**src/rtl/usb_pkg.sv**
```systemverilog
// rtl/usb_pkg.sv - USB receive-side packet types, PID encodings and PID decode helper
package usb_pkg;

    typedef enum logic [2:0] {
        NONE  = 3'd0,
        OUT   = 3'd1,
        IN    = 3'd2,
        DATA0 = 3'd3,
        DATA1 = 3'd4,
        ACK   = 3'd5,
        NAK   = 3'd6,
        STALL = 3'd7
    } rx_pkt_t;

    localparam logic [3:0] PID_OUT   = 4'b0001;
    localparam logic [3:0] PID_IN    = 4'b1001;
    localparam logic [3:0] PID_DATA0 = 4'b0011;
    localparam logic [3:0] PID_DATA1 = 4'b1011;
    localparam logic [3:0] PID_ACK   = 4'b0010;
    localparam logic [3:0] PID_NAK   = 4'b1010;
    localparam logic [3:0] PID_STALL = 4'b1110;

    function automatic rx_pkt_t pid_to_pkt(input logic [3:0] pid);
        rx_pkt_t pkt;
        case (pid)
            PID_OUT:   pkt = OUT;
            PID_IN:    pkt = IN;
            PID_DATA0: pkt = DATA0;
            PID_DATA1: pkt = DATA1;
            PID_ACK:   pkt = ACK;
            PID_NAK:   pkt = NAK;
            PID_STALL: pkt = STALL;
            default:   pkt = NONE;
        endcase
        return pkt;
    endfunction

endpackage

```
**src/rtl/usb_rx_drain.sv**
```systemverilog
// rtl/usb_rx_drain.sv - drains USB RX FIFO into AHB buffer, tracks packet type, size and errors
module usb_rx_drain
    import usb_pkg::*;
#(
    parameter int MAX_BYTES = 64,
    parameter int CNT_W     = $clog2(MAX_BYTES + 1)
) (
    input  logic             clk,
    input  logic             n_rst,
    input  logic             empty,
    input  logic [7:0]       r_data,
    input  logic             rcving,
    input  logic             r_error,
    input  logic [3:0]       PID,
    output logic             r_enable,
    output logic [7:0]       buf_wdata,
    output logic             buf_wvalid,
    input  logic             buf_wready,
    input  logic             clear,
    output rx_pkt_t          rx_packet,
    output logic             rx_data_ready,
    output logic             rx_transfer_active,
    output logic             rx_error,
    output logic [CNT_W-1:0] byte_count
);

    typedef enum logic [2:0] {
        S_IDLE,
        S_ACTIVE,
        S_DRAIN,
        S_DONE,
        S_ERROR
    } state_t;

    localparam logic [CNT_W-1:0] CNT_MAX = CNT_W'(MAX_BYTES);

    state_t  state;
    state_t  state_nxt;
    logic    pop_ok;
    logic    pop_req;
    logic    fwd;
    logic    status_reset;
    rx_pkt_t pkt_now;

    always_comb begin
        pop_ok    = !empty && (!buf_wvalid || buf_wready);
        pop_req   = 1'b0;
        state_nxt = state;
        pkt_now   = pid_to_pkt(PID);
        case (state)
            S_IDLE: begin
                if (rcving) state_nxt = S_ACTIVE;
            end
            S_ACTIVE, S_DRAIN: begin
                // A byte arriving with the counter already full is left in the FIFO for ERROR to discard
                if (r_error || (pop_ok && byte_count == CNT_MAX)) begin
                    state_nxt = S_ERROR;
                end else begin
                    pop_req = pop_ok;
                    if (state == S_ACTIVE && !rcving)
                        state_nxt = S_DRAIN;
                    else if (state == S_DRAIN && empty && !buf_wvalid)
                        state_nxt = S_DONE;
                end
            end
            S_DONE: begin
                if (rcving)     state_nxt = S_ACTIVE;
                else if (clear) state_nxt = S_IDLE;
            end
            S_ERROR: begin
                pop_req = !empty;
                if (clear && empty && !rcving) state_nxt = S_IDLE;
            end
            default: state_nxt = S_IDLE;
        endcase
        fwd          = pop_req && (state != S_ERROR);
        status_reset = (state_nxt == S_ACTIVE && state != S_ACTIVE) ||
                       (state_nxt == S_IDLE && state != S_IDLE);
    end

    // Held off during reset so the FIFO head is not consumed while state is being discarded
    assign r_enable = pop_req && n_rst;

    always_ff @(posedge clk) begin
        if (!n_rst) begin
            state              <= S_IDLE;
            buf_wdata          <= 8'h00;
            buf_wvalid         <= 1'b0;
            rx_packet          <= NONE;
            rx_data_ready      <= 1'b0;
            rx_transfer_active <= 1'b0;
            rx_error           <= 1'b0;
            byte_count         <= '0;
        end else begin
            state              <= state_nxt;
            rx_error           <= (state_nxt == S_ERROR);
            rx_transfer_active <= (state_nxt == S_ACTIVE) || (state_nxt == S_DRAIN);

            if (fwd) begin
                buf_wdata  <= r_data;
                buf_wvalid <= 1'b1;
            end else if (buf_wready) begin
                buf_wvalid <= 1'b0;
            end

            if (status_reset) begin
                byte_count    <= '0;
                rx_packet     <= NONE;
                rx_data_ready <= 1'b0;
            end else if (state == S_DRAIN && state_nxt == S_DONE) begin
                rx_packet     <= pkt_now;
                rx_data_ready <= ((pkt_now == DATA0) || (pkt_now == DATA1)) && (byte_count != '0);
            end else if (fwd) begin
                byte_count <= byte_count + 1'b1;
            end
        end
    end

endmodule

```
**config.mk**
```make
export PLATFORM = asap7
export DESIGN_NAME = usb_rx_drain
export DESIGN_NICKNAME = d
export VERILOG_FILES = /design/src/rtl/usb_pkg.sv /design/src/rtl/usb_rx_drain.sv
export SDC_FILE = /design/constraint.sdc
export NUM_CORES = 1
export LEC_CHECK = 0
export BUFFER_PORTS_ARGS = -buffer_cell BUFx3_ASAP7_75t_R
export CAP_MARGIN = 25
export CORE_MARGIN = 1.2
export CORE_UTILIZATION = 45
export CORNER = WC
export CTS_CLUSTER_SIZE = 20
export DETAILED_ROUTE_END_ITERATION = 6
export PLACE_DENSITY = 0.79
export RECOVER_POWER = 100
export SETUP_SLACK_MARGIN = 5.0
export SLEW_MARGIN = 15
export SYNTH_ARGS = -nofsm -noshare
export SYNTH_HDL_FRONTEND = slang
export SYNTH_SLANG_ARGS = --single-unit
export TNS_END_PERCENT = 1
```
**constraint.sdc**
```tcl
# times in ps, capacitances in fF
create_clock -name clk -period 575 [get_ports clk]
set_clock_uncertainty 10 [all_clocks]
set_input_delay 28.75 -clock clk [delete_from_list [all_inputs] [get_ports clk]]
set_output_delay 28.75 -clock clk [all_outputs]
set_load 5 [all_outputs]
```
==> impl_results.md, run 1 <==
* Status: finished, final reports clean
* TritonCTS Buffers at 3
* Slew @ Worst Pin at roughly 100 ps
* Pins Over Slew Limit at 0
* DIE WIDTH at ~9.1 um
* Fin crit period at between 500 and 600 ps
* Clk root buf: BUFx2
* Final worst slack at ~22 ps
* Seq cells post-synth at 24
* Synth Cell Area at 20.14 um2
* Sw power at roughly 0.022 mW
* CTS max path bufs at 2
* Most frequent cells in the layout: 45 x BUFx2, 34 x INVx1, 24 x DFFHQNx1
* Clock network power share at 0.223
* Final Power at about 0.077 mW
* LEAKAGE at about 350 nW
* HP Class: input pin to register
* Final Wtd Congestion at about 0.48
* Worst skew pair latency at approximately 75 ps
* Sw Ratio at 0.2898
* Mapped Nets at around 190
* Final non-filler cell total at 268
* Starting DRT DRC Count at 39
* Internal Pwr Total at 0.05459 mW
* Routed WL at roughly 360 um
* Critical path data arrival time at around 510 ps
* Worst-path clk slew at between 60 and 70 ps
* Routed Antenna Nets at 0
* H-tree levels at 1
* First-pass DRT Iterations at 2
* Power per cell area at 3065 mW/mm2
* Global-route wire length before repair at 568 um
* DRC viols at 0
* Setup TNS at 0 ps
* Top-Level Pins at 42
* Tcrit/Tclk final at 0.9610
* Final Hold Violating Endpoints at 0
* CP Max Fanout at 20
* Post-synthesis sequential area ratio at 0.3476
* Resized cells post-CTS at 0
* Placed insts at around 240
* Share of total power in sequential cells at 0.539
* Maxcap violations at 0
* Startpoint Class: register
* Max rail drop VDD at roughly 0.90 mV
* CORE AREA at 43.04 um2
* DP Worst Slack at about 60 ps
* Slew HR at 0.6835
* ANT cells at 0
* Setup violations, final at 0
* Syn. warnings at 1
* Initial Util at 0.4678
* Comb pwr share at 0.238
* Row count at 24
* # clock sinks at 24
* Worst hold stages at 3
* GR Overflow Total at 0
* Crit path kind: register to output pin
* Max frequency at 1810 MHz
* Cells after synthesis at between 150 and 200
* Total GRT Usage at 0.05420
* Share of cells above drive strength 1 at 0.5045
* Hold_ws at between 3 and 4 ps
* Port Buffer Count at between 40 and 50
* Most common cell after layout, fill and taps aside: BUFx2
* Post-DP HPWL at approximately 280 um
* Die Area at between 80 and 90 um2
* Avg Vias per Cell at between 5 and 6
* Fillers at 246
* # nets final at 240
* Layout area overhead at 25.34%
* CTS tree: built
* Vias at 1489
* Largest net degree at the start of global routing at 21
* RSZ-0062 raised after global routing: false
* Drt wl/cell at 1.336 um
* R2R depth at 7
* Die Y at roughly 9.1 um
* Worst path required time at around 540 ps
* CP endpoint kind: output pin
* Syn avg cell area at 0.1191 um2
* Number of global-route vias before repair at 1381
* Post-synth cell types at 29
[Yosys cell counts]
library cell / number / area share
DFFHQNx1: 24 / 0.35
INVx2: 1 / 0.0029
OR5x2: 1 / 0.0065
BUFx3: 1 / 0.0043
OR5x1: 1 / 0.0058
AOI211x1: 2 / 0.017
AND5x2: 1 / 0.014
AND3x1: 10 / 0.043
NOR2x1: 3 / 0.013
OAI21x1: 3 / 0.017
OA21x2: 4 / 0.020
MAJx2: 1 / 0.0065
OR2x4: 2 / 0.012
OR4x2: 3 / 0.017
INVx1: 33 / 0.072
AOI21x1: 2 / 0.012
XNOR2x2: 4 / 0.032
NAND2x1: 13 / 0.056
AND4x1: 4 / 0.020
OR3x1: 5 / 0.022
BUFx6f: 4 / 0.029
OA211x2: 15 / 0.087
OR4x1: 6 / 0.030
AO221x1: 1 / 0.0072
AND2x2: 10 / 0.043
XOR2x2: 1 / 0.0080
AO21x1: 1 / 0.0043
OR2x2: 2 / 0.0087
BUFx2: 11 / 0.040
[cells by family (layout without fill, tap and decap cells)]
logic type | count (synthesis) | after routing | synth area share
simple gates | 61 | 61 | 0.2933
buf+inv | 50 | 101 | 0.1477
compound gates | 28 | 28 | 0.1651
flops | 24 | 24 | 0.3476
xor+xnor | 5 | 5 | 0.03983
fa+ha+maj | 1 | 1 | 0.006517
[layer usage]
layer  wire length (um)  vias up  share of wire  GRT usage
M7                    0        -              0          0
M6                    0        0              0          0
M5                   20        0          0.056    0.02358
M4                   41       23           0.11    0.02980
M3                  158       72           0.44     0.1046
M2                  137      738           0.38     0.1070
M1                    -      656              -          -
[metrics by stage]
stage | area [um2] | util
global route | 25.24 | 0.5864
floorplan | 20.14 | -
CTS | 24.98 | 0.5803
detailed placement | 23.81 | 0.5532
global placement | 23.81 | 0.5532
finish | 25.24 | 0.5864
[power groups by stage]
stage,logic [mW],registers (mW),clock network (mW)
2_1_floorplan,0.0134,0.0433,0
3_3_place_gp,0.0174,0.0434,0
3_5_place_dp,0.0174,0.0434,0
4_1_cts,0.0185,0.0417,0.0173
5_1_grt,0.0194,0.0419,0.0185
6_report,0.0184,0.0417,0.0173
[what timing repair did]
item	4_1_cts	5_1_grt
endpoints found under the setup margin	0	1
hold buffers	12	4
hold endpoints to repair	13	4
setup buffers	0	4
[worst max-delay path, stage by stage (launching register included)]
cell,delay (ps)
DFFHQNx1,112
AND2x2,49
AND5x2,51
OR4x2,80
BUFx3,60
OAI21x1,20
AND2x2,32
BUFx3,34
[registers in the layout, indices dropped and copies added, names as in the netlist]
signal / flops
buf_wdata: 8
byte_count: 7
rx_packet: 3
state: 2
buf_wvalid: 1
rx_data_ready: 1
rx_error: 1
rx_transfer_active: 1
[layout make-up]
cell class	count	area [um2]	share of cell area
inverter	34	1.487	0.05893
multi-input combinational	95	10.16	0.4027
sequential	24	6.998	0.2773
tap	48	1.400	0.05546
clock buffer	3	0.2187	0.008666
timing repair buffer	63	4.899	0.1941
clock inverter	1	0.07290	0.002889
[final timing paths]
| kind | slack, ps | startpoint | end |
|---|---|---|---|
| max | 22 | byte_count[3]$_SDFFE_PP0P_ | r_enable |
| min | 3 | n_rst | rx_error$_SDFF_PN0_ |
| max reg2reg | 54 | buf_wvalid$_SDFFE_PN0P_ | byte_count[1]$_SDFFE_PP0P_ |
| min reg2reg | 99 | byte_count[4]$_SDFFE_PP0P_ | byte_count[5]$_SDFFE_PP0P_ |
Note: power is estimated with default switching activity, not from simulation.
==> inputs of run 2 (changes only) <==
--- a/config.mk
+++ b/config.mk
@@ -7,7 +7,6 @@
 export LEC_CHECK = 0
 export BUFFER_PORTS_ARGS = -buffer_cell BUFx3_ASAP7_75t_R
 export CAP_MARGIN = 25
-export CORE_MARGIN = 1.2
 export CORE_UTILIZATION = 45
 export CORNER = WC
 export CTS_CLUSTER_SIZE = 20
==> run 2 against run 1 <==
Combinational power about the same; cell area down 0.46%; via count up 1.5%; largest power group unchanged; critical path depth down 1; non-clock buffer count up 1; die area down 8.6%; flip-flop and latch count unchanged; highest routed layer unchanged; routed wire length down 0.84%; register-to-register slack worse by 13 ps; critical endpoint unchanged; global-route usage up 0.21 points; sequential power about the same; worst setup slack better by 12 ps.
==> impl_results.md, run 2 (synthesized netlist as in run 1, its figures left out) <==
* Global-route wire length before repair at 564 um (-0.70%)
* Pins Over Slew Limit at 0 (unchanged)
* # nets final at 241 (+0.42%)
* Max rail drop VDD at 0.9428 mV (+5.0%)
* RSZ-0062 raised after global routing: false
* Worst path required time at 536 ps (about the same)
* Routed Antenna Nets at 0 (unchanged)
* Number of global-route vias before repair at 1420 (+2.8%)
* DIE WIDTH at 8.689 um (-4.4%)
* Slew HR at 0.6779 (-0.005627)
* Power per cell area at 3050 mW/mm2 (-0.51%)
* Worst skew pair latency at 73 ps (-2 ps)
* Final Wtd Congestion at 0.5046 (+5.6%)
* Final Hold Violating Endpoints at 0 (unchanged)
* Avg Vias per Cell at 5.621 (+1.2%)
* Fillers at 245 (-0.41%)
* Crit path kind: register to output pin
* Vias at 1512 (+1.5%)
* Starting DRT DRC Count at 13 (-67%)
* Drt wl/cell at 1.320 um (-1.2%)
* CP Max Fanout at 15 (-25%)
* Die Area at 75.50 um2 (-8.6%)
* Worst-path clk slew at 65 ps (-3 ps)
* M3 Wirelength at 159 um (+0.63%)
* LEAKAGE at 354.1 nW (about the same)
* HP Class: input pin to register
* CORE AREA at 43.04 um2 (unchanged)
* Total GRT Usage at 0.05634 (+0.002146)
* Status: finished, final reports clean
* Port Buffer Count at 41 (unchanged)
* Max frequency at 1850 MHz (+2.2%)
* Startpoint Class: register
* Most frequent cells in the layout: 48 x BUFx2, 33 x INVx1, 24 x DFFHQNx1
* R2r setup slk at 41 ps (-13 ps)
* Die Y at 8.689 um (-4.4%)
* Critical path data arrival time at 502 ps (-12 ps)
* CTS tree: built
* Placed insts at 245 (+0.41%)
* Largest net degree at the start of global routing at 17 (-19%)
* Initial Util at 0.4678 (unchanged)
* DRT M2 WL at 145 um (+5.8%)
* Resized cells post-CTS at 0 (unchanged)
* M4 WL at 31 um (-24%)
* Largest reg by FF count: buf_wdata
* DRC viols at 0 (unchanged)
* Post-DP HPWL at 271.9 um (-1.7%)
* First-pass DRT Iterations at 2 (unchanged)
* GR Overflow Total at 0 (unchanged)
* Layout area overhead at 24.76%
* CP endpoint kind: output pin
* Top-Level Pins at 42 (unchanged)
* TritonCTS Buffers at 3 (unchanged)
* Top Registers: buf_wdata x8, byte_count x7, rx_packet x3
* H-tree levels at 1 (unchanged)
* Setup violations, final at 0 (unchanged)
* Slew @ Worst Pin at 103.1 ps (+1.800 ps)
* Final core occ at 0.5837 (-0.002710)
* Share of cells above drive strength 1 at 0.5068 (+0.002242)
* Tcrit/Tclk final at 0.9401 (-0.02085)
* Maxcap violations at 0 (unchanged)
* Clk root buf: BUFx2
* # clock sinks at 24 (unchanged)
* Most common cell after layout, fill and taps aside: BUFx2
* CTS max path bufs at 2 (unchanged)
* Fin crit period at 540.6 ps (-11.99 ps)
* Final non-filler cell total at 269 (+0.37%)
* Routed WL at 355 um (-0.84%)
* ANT cells at 0 (unchanged)
* Largest register FFs at 8 (unchanged)
* Row count at 24 (unchanged)
* Setup TNS at 0 ps (unchanged)
[run 2: changes by cell type in the layout (fill, tap and decap cells not counted), sizes merged]
cell	delta
BUF	+1
[run 2: worst paths after layout]
kind                               from                         end  depth (start not counted)
max          byte_count[2]$_SDFFE_PP0P_                    r_enable                          6
min                               n_rst         rx_error$_SDFF_PN0_                          3
max reg2reg     buf_wvalid$_SDFFE_PN0P_  byte_count[4]$_SDFFE_PP0P_                          6
min reg2reg  byte_count[4]$_SDFFE_PP0P_  byte_count[5]$_SDFFE_PP0P_                          2
[run 2: final cells by class]
| cell class | count | area (um2) | share of cell area |
|---|---|---|---|
| inverter | 34 | 1.502 | 0.05978 |
| clock inverter | 1 | 0.07290 | 0.002902 |
| sequential | 24 | 6.998 | 0.2786 |
| timing repair buffer | 64 | 4.943 | 0.1968 |
| clock buffer | 3 | 0.2187 | 0.008706 |
| tap | 48 | 1.400 | 0.05572 |
| multi-input combinational | 95 | 9.987 | 0.3976 |
[run 2: report_power, final]
group	leakage, nW	internal (mW)	switching, mW
clock network	3.89	0.00487	0.0118
logic	289	0.00900	0.00893
registers	61.5	0.0406	0.00110
total	354	0.0544	0.0218
[run 2: per-stage QoR]
| stage | hold slack, ps | setup WS [ps] | instance area [um2] | power [mW] |
|---|---|---|---|---|
| 2_1_floorplan | 27.00 | 79.96 | 20.14 | 0.05671 |
| 3_3_place_gp | 69.35 | 65.79 | 23.87 | 0.06081 |
| 3_5_place_dp | 68.26 | 61.96 | 23.87 | 0.06084 |
| 4_1_cts | 3.149 | 13.95 | 25.03 | 0.07728 |
| 5_1_grt | 0.2214 | 15.16 | 25.12 | 0.07929 |
| 6_report | 5.690 | 34.44 | 25.12 | 0.07661 |
[run 2: routing by layer]
metal  vias up  part of all wire  track usage
M7           -                 0            0
M6           0                 0            0
M5           0             0.051      0.02376
M4          25             0.087      0.02539
M3          73              0.45       0.1072
M2         756              0.41       0.1195
M1         658                 -            -
[run 2: what timing repair did]
item,CTS,global route
setup buffers,0,6
endpoints found under the setup margin,0,1
hold buffers,12,3
endpoints found under the hold margin,13,3
[run 2: worst max-delay path, cell delays in order, from the launching register on]
cell and delay (ps):
DFFHQNx1 112, AND4x1 58, AND5x1 82, OR4x2 78, OAI21x1 28, AND2x2 34, BUFx3 35
==> inputs of run 3 (changes only) <==
--- a/config.mk
+++ b/config.mk
@@ -7,11 +7,12 @@
 export LEC_CHECK = 0
 export BUFFER_PORTS_ARGS = -buffer_cell BUFx3_ASAP7_75t_R
 export CAP_MARGIN = 25
-export CORE_UTILIZATION = 45
+export CORE_UTILIZATION = 25
 export CORNER = WC
+export CTS_BUF_LIST = BUFx8_ASAP7_75t_R
 export CTS_CLUSTER_SIZE = 20
 export DETAILED_ROUTE_END_ITERATION = 6
-export PLACE_DENSITY = 0.79
+export PLACE_DENSITY = 0.53
 export RECOVER_POWER = 100
 export SETUP_SLACK_MARGIN = 5.0
 export SLEW_MARGIN = 15
==> run 3 against run 2 <==
Largest cell class unchanged; maximum frequency grew 0.90%; cell count shrank 1.5%; total power grew 10%; combinational power shrank 5%; die area grew 60%; sequential share of layout area grew 0.70 points; hold slack lost 3.8 ps.
==> impl_results.md, run 3 (synthesized netlist as in run 1, its figures left out) <==
* Status: finished, final reports clean
* Post-CTS Setup Repair Bufs at 0 (unchanged)
* Reg-to-reg endpoint: rx_packet[1]$_SDFFE_PP0P_
* Final worst slack at 39.26 ps (+4.825 ps)
* GR Overflow Total at 0 (unchanged)
* TritonCTS Buffers at 3 (unchanged)
* Power per cell area at 3452 mW/mm2 (+13%)
* Startpoint Class: register
* Top-Level Pins at 42 (unchanged)
* CTS tree: built
* LEAKAGE at 341.0 nW (-3.7%)
* Max frequency at 1867 MHz (+0.90%)
* Final Hold Violating Endpoints at 0 (unchanged)
* Pins Over Slew Limit at 0 (unchanged)
* Crit path kind: register to output pin
* Setup TNS at 0 ps (unchanged)
* DIE WIDTH at 10.97 um (+26%)
* Fillers at 409 (+67%)
* Routed WL at 380 um (+7.0%)
* Setup violations, final at 0 (unchanged)
* RSZ-0062 raised after global routing: false
* Largest net degree at the start of global routing at 22 (+5)
* Max rail drop VDD at 1.304 mV (+38%)
* Post-DP HPWL at 303.8 um (+12%)
* CP Max Fanout at 21 (+6)
* Hold worst-path end: buf_wdata[3]$_SDFFE_PN0P_
* Worst hold stages at 2 (-1)
* CORE AREA at 76.98 um2 (+79%)
* DRC viols at 0 (unchanged)
* R2r setup slk at 60 ps (+19 ps)
* Most common cell after layout, fill and taps aside: INVx1
* Critical path data arrival time at 497 ps (-5 ps)
* Largest register FFs at 8 (unchanged)
* # clock sinks at 24 (unchanged)
* Most frequent cells in the layout: 34 x INVx1, 24 x DFFHQNx1, 24 x BUFx2
* Initial Util at 0.2616 (-0.2063)
* Slew @ Worst Pin at 113.7 ps (+10.65 ps)
* Row count at 32 (+33%)
* Clk root buf: BUFx8
* # nets final at 222 (-7.9%)
* Number of global-route vias before repair at 1470 (+3.5%)
* Tcrit/Tclk final at 0.9317 (-0.008391)
* Hold wc startpoint: r_data[3]
* Port Buffer Count at 41 (unchanged)
* Top Registers: buf_wdata x8, byte_count x7, rx_packet x3
* CTS max path bufs at 2 (unchanged)
* R2R depth at 6 (unchanged)
* Die Area at 120.4 um2 (+60%)
* Total GRT Usage at 0.03974 (-0.01660)
* Layout area overhead at 21.72%
* Slew HR at 0.6446 (-0.03329)
* R2r startpoint: byte_count[1]$_SDFFE_PP0P_
* Fin crit period at 535.7 ps (-4.825 ps)
* Drt wl/cell at 1.434 um (+8.7%)
* Avg Vias per Cell at 5.502 (-2.1%)
* Worst-path clk slew at 24 ps (-42 ps)
* HP Class: input pin to register
* Die Y at 10.97 um (+26%)
* Worst skew pair latency at 64 ps (-9 ps)
* Global-route wire length before repair at 634 um (+12%)
* Share of cells above drive strength 1 at 0.4527 (-0.05405)
* ANT cells at 0 (unchanged)
* Final Wtd Congestion at 0.5270 (+4.4%)
* DP Worst Slack at 76.86 ps (+14.90 ps)
* CP endpoint kind: output pin
* Routed Antenna Nets at 0 (unchanged)
* Largest reg by FF count: buf_wdata
* H-tree levels at 1 (unchanged)
* Worst path required time at 536 ps (about the same)
* Starting DRT DRC Count at 32 (+19)
* Maxcap violations at 0 (unchanged)
* First-pass DRT Iterations at 3 (+1)
* Vias at 1458 (-3.6%)
run 3: changes by cell type in the layout (fill, tap and decap cells not counted):
cell / change
BUFx8: +3
BUFx3: +1
BUFx6f: +1
BUFx2: -24
INVx1: +1
INVx3: -1
INVx2: -1
run 3: final cells by class:
type                            count  area [um2]  area share
Clock buffer                        3      0.5249     0.02142
Inverter                           34       1.487     0.06068
Multi-Input combinational cell     95       9.987      0.4075
Sequential cell                    24       6.998      0.2855
Tap cell                           64       1.866     0.07615
Timing Repair Buffer               45       3.645      0.1487
run 3: repair_timing:
| action | in CTS | in global routing |
|---|---|---|
| hold buffers | 1 | 0 |
| hold endpoints to repair | 1 | 0 |
| resized for setup | 0 | 0 |
run 3: stage by stage:
step | std cells | total power, mW | instance area, um2 | hold WS (ps) | utilization
after global placement | 261 | 0.06108 | 24.41 | 69.36 | 0.3170
after global routing | 265 | 0.08740 | 24.51 | 0.3948 | 0.3184
final | 265 | 0.08461 | 24.51 | 1.884 | 0.3184
after floorplan | 169 | 0.05671 | 20.14 | 27.00 | -
after detailed placement | 261 | 0.06108 | 24.41 | 69.06 | 0.3170
after CTS | 265 | 0.08617 | 25.00 | 0.6278 | 0.3248
run 3: worst max path at each step:
stage | from | slack [ps] | to | cells past startpoint
floorplan | byte_count[0]$_SDFFE_PP0P_ | 80 | rx_data_ready$_SDFFE_PP0P_ | 8
global placement | byte_count[1]$_SDFFE_PP0P_ | 83 | rx_packet[2]$_SDFFE_PP0P_ | 6
detailed placement | byte_count[1]$_SDFFE_PP0P_ | 77 | rx_data_ready$_SDFFE_PP0P_ | 6
CTS | byte_count[1]$_SDFFE_PP0P_ | 55 | r_enable | 7
global route | byte_count[1]$_SDFFE_PP0P_ | 21 | r_enable | 7
finish | byte_count[1]$_SDFFE_PP0P_ | 39 | r_enable | 7
run 3: routing by layer:
metal / part of all wire / routed length, um / track usage
M7: 0 / 0 / 0
M2: 0.42 / 160 / 0.08294
M5: 0.050 / 19 / 0.01372
M4: 0.074 / 28 / 0.02048
M3: 0.45 / 172 / 0.07686
M6: 0 / 0 / 0
run 3: critical path: stages (launching register included):
cell	delay, ps
DFFHQNx1	105
AND4x1	60
AND5x1	82
OR4x2	47
BUFx6f	42
OAI21x1	22
AND2x2	33
BUFx3	35
run 3: report_power, final:
| group | switching (mW) | internal [mW] | total, mW |
|---|---|---|---|
| clock network | 0.0114 | 0.0139 | 0.0254 |
| registers | 0.00110 | 0.0409 | 0.0420 |
| logic | 0.00877 | 0.00817 | 0.0172 |
| total | 0.0213 | 0.0630 | 0.0846 |
